--- src/rtl/pp_csa_accumulator.sv ---
// Purpose : multi-beat partial-product reducer; three operands per beat folded into a
//           carry-save (S, C) pair by a 5:2 compressor, one carry-propagate add at the end.
// Latency : result valid two cycles after the last beat is accepted.
// Backpr. : in_ready low from the last beat until the result handshake; the result is
//           held stable while out_valid && !out_ready.
//
// Ports
//   clk, rst_n                     clock, synchronous active-low reset
//   in_valid/in_ready/in_last      beat handshake and end-of-operation marker
//   in_pp0..in_pp2, in_shift       three partial products and their common left shift
//   out_valid/out_ready            result handshake
//   out_data, out_beats, out_ovf   S + C, beats accumulated, forced end at MAX_BEATS
module pp_csa_accumulator #(
   parameter int WIDTH     = 32,
   parameter int IN_W      = 16,
   parameter int SHW       = 5,
   parameter int SIGNED    = 0,
   parameter int MAX_BEATS = 8,
   localparam int BCW      = $clog2(MAX_BEATS + 1)
) (
   input  logic             clk,
   input  logic             rst_n,
   input  logic             in_valid,
   output logic             in_ready,
   input  logic             in_last,
   input  logic [IN_W-1:0]  in_pp0,
   input  logic [IN_W-1:0]  in_pp1,
   input  logic [IN_W-1:0]  in_pp2,
   input  logic [SHW-1:0]   in_shift,
   output logic             out_valid,
   input  logic             out_ready,
   output logic [WIDTH-1:0] out_data,
   output logic [BCW-1:0]   out_beats,
   output logic             out_ovf
);

   typedef enum logic [1:0] {IDLE, ACC, FINAL, OUT} state_t;

   state_t           state_q, state_d;
   logic [WIDTH-1:0] s_q, c_q;
   logic [BCW-1:0]   cnt_q;

   // Size cast of a signed value sign-extends; of an unsigned value zero-extends.
   function automatic logic [WIDTH-1:0] extend(input logic [IN_W-1:0] pp);
      if (SIGNED != 0) extend = WIDTH'($signed(pp));
      else             extend = WIDTH'(pp);
   endfunction

   // Full-adder carry vector, moved up one weight; the bit leaving the top is
   // worth 2^WIDTH and vanishes under modulo arithmetic.
   function automatic logic [WIDTH-1:0] carry(input logic [WIDTH-1:0] a,
                                              input logic [WIDTH-1:0] b,
                                              input logic [WIDTH-1:0] c);
      logic [WIDTH-1:0] m;
      m     = (a & b) | (a & c) | (b & c);
      carry = {m[WIDTH-2:0], 1'b0};
   endfunction

   logic [WIDTH-1:0] p0, p1, p2;
   logic [WIDTH-1:0] base_s, base_c;
   logic [WIDTH-1:0] s1, c1, s2, c2, s_nx, c_nx;
   logic [BCW-1:0]   base_cnt, cnt_nx;
   logic             accept, at_max;

   always_comb begin
      p0 = extend(in_pp0) << in_shift;
      p1 = extend(in_pp1) << in_shift;
      p2 = extend(in_pp2) << in_shift;

      // A fresh operation starts from zero regardless of what the registers hold.
      base_s   = (state_q == IDLE) ? '0 : s_q;
      base_c   = (state_q == IDLE) ? '0 : c_q;
      base_cnt = (state_q == IDLE) ? '0 : cnt_q;

      s1   = p0 ^ p1 ^ p2;
      c1   = carry(p0, p1, p2);
      s2   = base_s ^ base_c ^ s1;
      c2   = carry(base_s, base_c, s1);
      s_nx = s2 ^ c1 ^ c2;
      c_nx = carry(s2, c1, c2);

      cnt_nx = base_cnt + BCW'(1);
      at_max = (cnt_nx == BCW'(MAX_BEATS));
   end

   assign in_ready  = (state_q == IDLE) || (state_q == ACC);
   assign out_valid = (state_q == OUT);
   assign accept    = in_valid && in_ready;

   always_comb begin
      state_d = state_q;
      case (state_q)
         IDLE, ACC: begin
            if (accept) state_d = (in_last || at_max) ? FINAL : ACC;
         end
         FINAL:      state_d = OUT;
         OUT: begin
            if (out_ready) state_d = IDLE;
         end
         default:    state_d = IDLE;
      endcase
   end

   always_ff @(posedge clk) begin
      if (!rst_n) begin
         state_q   <= IDLE;
         s_q       <= '0;
         c_q       <= '0;
         cnt_q     <= '0;
         out_data  <= '0;
         out_beats <= '0;
         out_ovf   <= 1'b0;
      end else begin
         state_q <= state_d;
         if (accept) begin
            s_q     <= s_nx;
            c_q     <= c_nx;
            cnt_q   <= cnt_nx;
            // Only the value written by the final beat survives into OUT.
            out_ovf <= at_max && !in_last;
         end
         if (state_q == FINAL) begin
            out_data  <= s_q + c_q;
            out_beats <= cnt_q;
         end
      end
   end

endmodule

--- config.mk ---
export PLATFORM = asap7
export DESIGN_NAME = pp_csa_accumulator
export DESIGN_NICKNAME = d
export VERILOG_FILES = /design/src/rtl/pp_csa_accumulator.sv
export SDC_FILE = /design/constraint.sdc
export NUM_CORES = 1
export LEC_CHECK = 0
export BUFFER_PORTS_ARGS = -buffer_cell BUFx2_ASAP7_75t_R
export CAP_MARGIN = 20
export CORE_AREA = 1.2 1.2 22.2 32.9
export CORNER = WC
export CTS_CLUSTER_SIZE = 30
export DETAILED_ROUTE_END_ITERATION = 16
export DIE_AREA = 0 0 23.4 34.1
export SETUP_SLACK_MARGIN = 5.0
export SYNTH_ARGS = -nofsm -noshare
export SYNTH_HDL_FRONTEND = slang
export SYNTH_SLANG_ARGS = --single-unit
--- constraint.sdc ---
# times in ps, capacitances in fF
create_clock -name clk -period 1030 [get_ports clk]
set_input_delay 51.5 -clock clk [delete_from_list [all_inputs] [get_ports clk]]
set_output_delay 51.5 -clock clk [all_outputs]
set_load 1 [all_outputs]
==> impl_metrics.py, run 1 <==
metrics = {
    "setup_path": {
        "crit_type": "in2reg",
        "arrival_ps": 903,
        "worstSetupStartpointType": "input port",
        "required_ps": 1091,
        "crit_fanout": 75,
        "cp-startpoint": "in_shift[0]",
        "worstReg2RegStart": "c_q[3]$_SDFFE_PN0P_",
        "endpoint_kind": "flip-flop",
    },
    "floorplan": {
        "die_w_um": 23.4,
        "core_um2": 656,
        "io_pins": 97,
        "die_h_um": 34.1,
        "die_area_um2": 798,
        "std_cell_rows": 116,
        "start_util_pct": 29.9,
    },
    "cells_and_area": {
        "diodes": 0,
        "layout_commonest_cell": "INVx1",
        "mostFrequentLayoutCells": "INVx1 (198), NAND2x1 (178), OA211x2 (174)",
        "drive_gt1_share_pct": 45.4,
        "nets": 1762,
        "area_growth_pct": 1.36,
        "final_cells": 1894,
    },
    "logic_synthesis": {
        "syn_area_um2": 196,
        "synth_comb_area_leader": "compound AO/OA/AOI/OAI gates",
        "synth-main-ff-cell": "DFFHQNx1",
        "syn_area_per_cell_um2": 0.113,
        "synth_xor_area_share_pct": 9.24,
        "yosysUniqueCellTypes": 46,
        "syn_nets": 1838,
        "synth_top_area_share_pct": 15.6,
        "synth_area_leader_cell": "DFFHQNx1",
        "yosys.area_share.simple_pct": 25.0,
        "synth_fa_ha_area_share_pct": 9.18,
        "seq_area_frac_synth_pct": 15.6,
        "ys_warn_count": 1,
        "synthCells": 1733,
        "async_flop_share_pct": 0,
        "ys_top_cells_by_area": "DFFHQNx1 (16%), OA211x2 (10%), NAND2x1 (7.9%), BUFx2 (6.6%), XNOR2x2 (4.9%)",
        "synth-seq-cells": 105,
        "synth_compound_area_share_pct": 28.2,
    },
    "sta": {
        "fin_crit_sh_pct": 81.7,
        "finalHoldViolations": 0,
        "max_slew.worst_pin.slew_ps": 258,
        "max_freq_mhz": 1190,
        "slew_violations": 0,
        "fin_skew_ps": 5.77,
        "relSlewSlack_pct": 19.2,
        "min_period_ps": 841,
        "fin_setup_tns_ps": 0,
        "rsz0062_at_grt": "false",
        "setup_viol": 0,
    },
    "min_path": {
        "worstHoldStart": "out_ready",
        "hp-class": "in2reg",
    },
    "clocking": {
        "clock_sinks": 105,
        "numCtsBuffers": 9,
        "clk_pin_slew_worst_paths_ps": 29,
        "hold_buffers": 0,
        "clk_latency_ps": 85,
        "h-tree-depth": 3,
        "cts_tree": "done",
        "cts.repair.resized": 0,
        "cts_buffer_depth": 2,
        "root_buffer": "BUFx8",
        "cts_setup_buffers": 0,
    },
    "global_route": {
        "grt_pass1_vias": 13045,
        "track_usage_pct": 7.30,
        "grt_pass1_wl_um": 7430,
        "grt_overflow": 0,
        "grt_max_degree": 94,
    },
    "placement": {
        "place_congestion": 0.594,
        "port_buffers": 96,
        "hpwl_um": 4040,
        "post-place-cells": 1878,
    },
    "outcome": {
        "outcome": "finished, final reports clean",
    },
    "flow_run": {
        "cap_violations": 0,
    },
    "power": {
        "worst_ir_drop_vdd_uv": 896,
        "power_leakage_nw": 2210,
        "power_density_mw_per_mm2": 2140,
    },
    "drt": {
        "drc": 0,
        "drt_iter0_markers": 359,
        "first_pass_iters": 6,
        "routedWlPerCell_um": 2.64,
        "wl_um": 5010,
        "ant_nets": 0,
        "viasPerCell": 7.77,
        "num_vias": 14722,
    },
}
==> critical path, cell delays in order <==
cell and delay, ps:
BUFx2 24, BUFx5 87, AND2x2 52, AO21x1 56, NOR2x1 28, AO21x1 53, OR2x2 46, OAI21x1 18
OR2x2 40, OA21x2 36, FAx1 129, OR2x2 68, MAJx2 46, NOR2x1 23, FAx1 68, INVx1 18
OA211x2 39
==> state kept, by name, summed over array words and instances (netlist names) <==
register / cells
c_q: 30
cnt_q: 4
out_beats: 4
out_data: 32
out_ovf: 1
s_q: 32
state_q: 2
==> cell families (layout without fill, tap and decap cells) <==
family	after synthesis	count (layout)
AOI/OAI and AO/OA	455	455
and+or+nand+nor	543	543
adders and majority gates	111	111
xor gates and xnor gates	112	112
DFF	105	105
buffers and inverters	407	336
==> layer usage <==
metal | wire (µm) | GRT usage, % | up-vias
M7 | 0 | 0 | -
M6 | 0 | 0 | 0
M2 | 1970 | 16.8 | 8350
M3 | 2590 | 15.8 | 771
M5 | 67 | 1.13 | 0
M1 | - | - | 5542
M4 | 384 | 1.32 | 59
==> cells in the mapped netlist, types with 4 or more instances <==
cell / instances
AND2x2: 81
AND3x1: 31
AND4x1: 6
AO211x2: 8
AO21x1: 73
AO221x1: 8
AO22x1: 5
AO31x2: 12
AO32x1: 14
AOI211x1: 8
AOI21x1: 13
AOI22x1: 9
BUFx2: 177
BUFx3: 16
BUFx6f: 8
DFFHQNx1: 105
FAx1: 47
INVx1: 201
MAJx2: 64
NAND2x1: 178
NAND3x1: 17
NOR2x1: 64
OA211x2: 174
OA21x2: 73
OA222x2: 4
OA22x2: 17
OA31x2: 8
OAI21x1: 19
OR2x2: 67
OR3x1: 91
OR4x1: 5
XNOR2x1: 9
XNOR2x2: 60
XOR2x2: 42
==> worst paths after layout <==
check                           depth (start not counted)  slack (ps)                         to
worst max-delay path                                   17         189       s_q[16]$_SDFFE_PN0P_
worst min-delay path                                    3          18    state_q[1]$_SDFFE_PN0P_
worst max register to register                          8         457  out_data[23]$_SDFFE_PN0P_
worst min register to register                          1          90   out_data[2]$_SDFFE_PN0P_
==> per-stage QoR <==
step / total power, mW / setup slack (ps) / instance area (µm²) / util, % / hold slack, ps
2_1_floorplan: 0.333 / 249 / 196 / - / 79.0
3_3_place_gp: 0.354 / 126 / 196 / 29.9 / 90.0
3_5_place_dp: 0.354 / 117 / 196 / 29.9 / 90.7
4_1_cts: 0.426 / 212 / 199 / 30.3 / 13.8
5_1_grt: 0.440 / 176 / 199 / 30.3 / 13.9
6_report: 0.425 / 189 / 199 / 30.3 / 18.2
==> power breakdown <==
part	internal, mW	leakage (nW)	total [mW]	switching (mW)
Combinational	0.112	1870	0.228	0.114
Clock	0.0395	52.8	0.0736	0.0341
Sequential	0.109	286	0.124	0.0139
Total	0.261	2210	0.425	0.162
==> cell type report <==
| class | instances | area, µm² |
|---|---|---|
| Clock buffer | 14 | 2.57 |
| Clock inverter | 2 | 0.175 |
| Fill cell | 3062 | 458 |
| Inverter | 202 | 8.91 |
| Multi-Input combinational cell | 1221 | 140 |
| Sequential cell | 105 | 30.6 |
| Tap cell | 232 | 6.77 |
| Timing Repair Buffer | 118 | 9.20 |
Note: power is estimated with default switching activity, not from simulation.
==> inputs of run 2 (changes only) <==
- ABC_AREA: not set -> 1
- CORE_AREA: 1.2 1.2 22.2 32.9 -> 1.2 1.2 23.3 34.5
- DIE_AREA: 0 0 23.4 34.1 -> 0 0 24.5 35.7
- clock period: 1030 -> 820 ps (I/O delays scaled with it)
==> impl_metrics.py, run 2 <==
metrics = {
    "cells_and_area": {
        "mostFrequentLayoutCells": "AOI21x1 (327), NAND2x1 (272), INVx1 (221)",
        "area_growth_pct": 4.11,
        "largest_registers": "out_data (32), s_q (32), c_q (30)",
        "diodes": 0,
        "nets": 2114,
        "layout_commonest_cell": "AOI21x1",
        "drive_gt1_share_pct": 21.4,
        "final_cells": 2257,
    },
    "power": {
        "p_sw_mw": 0.217,
        "power.share.clock_pct": 20.3,
        "switching_share_pct": 41.9,
        "power_leakage_nw": 2490,
        "worst_ir_drop_vdd_uv": 1360,
        "power.internal_mw": 0.299,
        "comb_power_share_pct": 51.2,
        "seq_power_share_pct": 28.5,
        "power_density_mw_per_mm2": 2290,
    },
    "global_route": {
        "grt_pass1_vias": 15305,
        "grt_overflow": 0,
        "grt_pass1_wl_um": 8770,
        "track_usage_pct": 8.00,
        "grt_max_degree": 57,
    },
    "logic_synthesis": {
        "ys_warn_count": 1,
        "yosys-top-cells-count": "AOI21x1 (327), NAND2x1 (272), INVx1 (225), OAI21x1 (200), NOR2x1 (173)",
        "syn_area_um2": 217,
        "yosysUniqueCellTypes": 42,
        "synth_area_leader_cell": "AOI21x1",
        "synth-main-ff-cell": "DFFHQNx1",
        "synthCells": 1984,
        "synth-seq-cells": 105,
        "ys_top_cells_by_area": "AOI21x1 (18%), DFFHQNx1 (14%), NAND2x1 (11%), OAI21x1 (11%), NOR2x1 (7.0%)",
        "async_flop_share_pct": 0,
        "synth.most_common_cell": "AOI21x1",
        "seq_area_frac_synth_pct": 14.1,
        "synth_top_area_share_pct": 17.5,
        "syn_nets": 2089,
        "syn_area_per_cell_um2": 0.110,
    },
    "clocking": {
        "h-tree-depth": 3,
        "numCtsBuffers": 9,
        "clock_sinks": 105,
        "cts_setup_buffers": 0,
        "cts_buffer_depth": 2,
        "cts_tree": "done",
        "clk_latency_ps": 85,
        "clk_pin_slew_worst_paths_ps": 30,
        "root_buffer": "BUFx8",
    },
    "sta": {
        "fin_skew_ps": 6.39,
        "max_slew.worst_pin.slew_ps": 263,
        "fin_setup_tns_ps": 0,
        "relSlewSlack_pct": 17.7,
        "slew_violations": 0,
        "rsz0062_at_grt": "false",
        "min_period_ps": 725,
        "fin_crit_sh_pct": 88.4,
        "max_freq_mhz": 1380,
        "setup_viol": 0,
        "hold_slack_ps": 16.9,
        "setup_slack_ps": 94.8,
        "finalHoldViolations": 0,
    },
    "placement": {
        "port_buffers": 96,
        "post-place-cells": 2240,
        "pre_cts_ws_ps": 17.1,
        "place_congestion": 0.637,
        "hpwl_um": 4950,
    },
    "setup_path": {
        "crit_type": "in2reg",
        "arrival_ps": 783,
        "crit_fanout": 29,
        "endpoint_kind": "flip-flop",
        "slowest_stage": "FAx1",
        "path_cells": "BUFx4 > BUFx6f > BUFx3 > AOI21x1 > OAI21x1 > NOR2x1 > INVx1 > NAND2x1 > AOI22x1 > FAx1 > XNOR2x2 > FAx1 > AO21x1 > AOI21x1",
        "slowest_delay_ps": 108,
        "required_ps": 878,
        "worstSetupStartpointType": "input port",
    },
    "drt": {
        "ant_nets": 0,
        "routedWlPerCell_um": 2.56,
        "wl_um": 5770,
        "first_pass_iters": 4,
        "viasPerCell": 7.42,
        "drt_iter0_markers": 300,
        "num_vias": 16752,
        "drc": 0,
    },
    "floorplan": {
        "start_util_pct": 30.0,
        "die_w_um": 24.5,
        "die_area_um2": 875,
        "std_cell_rows": 122,
        "core_um2": 726,
        "die_h_um": 35.7,
        "io_pins": 97,
    },
    "min_path": {
        "hp-class": "in2reg",
    },
    "outcome": {
        "outcome": "finished, final reports clean",
    },
    "flow_run": {
        "cap_violations": 0,
    },
}
run 2: cell families (layout without fill, tap and decap cells):
family / Yosys count / after routing / share of synthesized area (%)
fa+ha+maj: 49 / 49 / 4.53
buf+inv: 371 / 400 / 11.0
simple gates: 592 / 592 / 24.6
xor+xnor: 53 / 53 / 3.92
flops: 105 / 105 / 14.1
compound gates: 814 / 814 / 41.9
run 2: metrics by stage:
stage | cell area, µm² | power (mW) | utilization [%]
2_1_floorplan | 217 | 0.381 | -
3_3_place_gp | 223 | 0.415 | 30.7
3_5_place_dp | 223 | 0.417 | 30.7
4_1_cts | 226 | 0.519 | 31.2
5_1_grt | 226 | 0.536 | 31.2
6_report | 226 | 0.518 | 31.2
run 2: path summary, 6_finish.rpt:
path	slack, ps	to	from	depth (start not counted)
hold reg to reg	81	out_data[1]$_SDFFE_PN0P_	out_data[1]$_SDFFE_PN0P_	1
setup reg to reg	203	s_q[1]$_SDFFE_PN0P_	state_q[1]$_SDFFE_PN0P_	9
setup / recovery	95	s_q[27]$_SDFFE_PN0P_	in_shift[1]	14
hold / removal	17	out_ovf$_SDFFE_PN0P_	in_last	4
run 2: power by group through the flow:
| stage | Combinational (mW) | Sequential [mW] | Clock [mW] |
|---|---|---|---|
| after global routing | 0.278 | 0.148 | 0.109 |
| after floorplan | 0.230 | 0.151 | 0 |
| after global placement | 0.263 | 0.152 | 0 |
| after detailed placement | 0.265 | 0.152 | 0 |
| final | 0.265 | 0.147 | 0.105 |
| after CTS | 0.265 | 0.148 | 0.106 |
run 2: timing repair:
action,4_1_cts,5_1_grt
hold buffers,2,0
endpoints found under the hold margin,2,0
gates resized for setup,0,0
setup endpoints to repair,0,0
run 2: cell type report:
class | instances | area (µm²)
clock inverter | 2 | 0.437
inverter | 239 | 10.9
clock buffer | 13 | 2.96
sequential | 105 | 30.6
multi-input combinational | 1508 | 163
timing repair buffer | 146 | 11.4
fill | 3481 | 499
tap | 244 | 7.12
run 2: critical path: cells and delay by family:
kind | cells | cell delay [ps]
AOI/OAI and AO/OA | 5 | 198
xor gates and xnor gates | 1 | 79
adders and majority gates | 2 | 171
buffers and inverters | 4 | 207
and+or+nand+nor | 2 | 71
run 2: per-layer routing:
layer	GRT usage (%)	share of wire, %	wire (µm)	vias up
M7	0	0	0	-
M6	0	0	0	0
M5	1.96	3.0	173	0
M4	1.60	8.2	473	90
M3	17.3	53	3040	913
M2	17.7	36	2080	9257
M1	-	-	-	6492
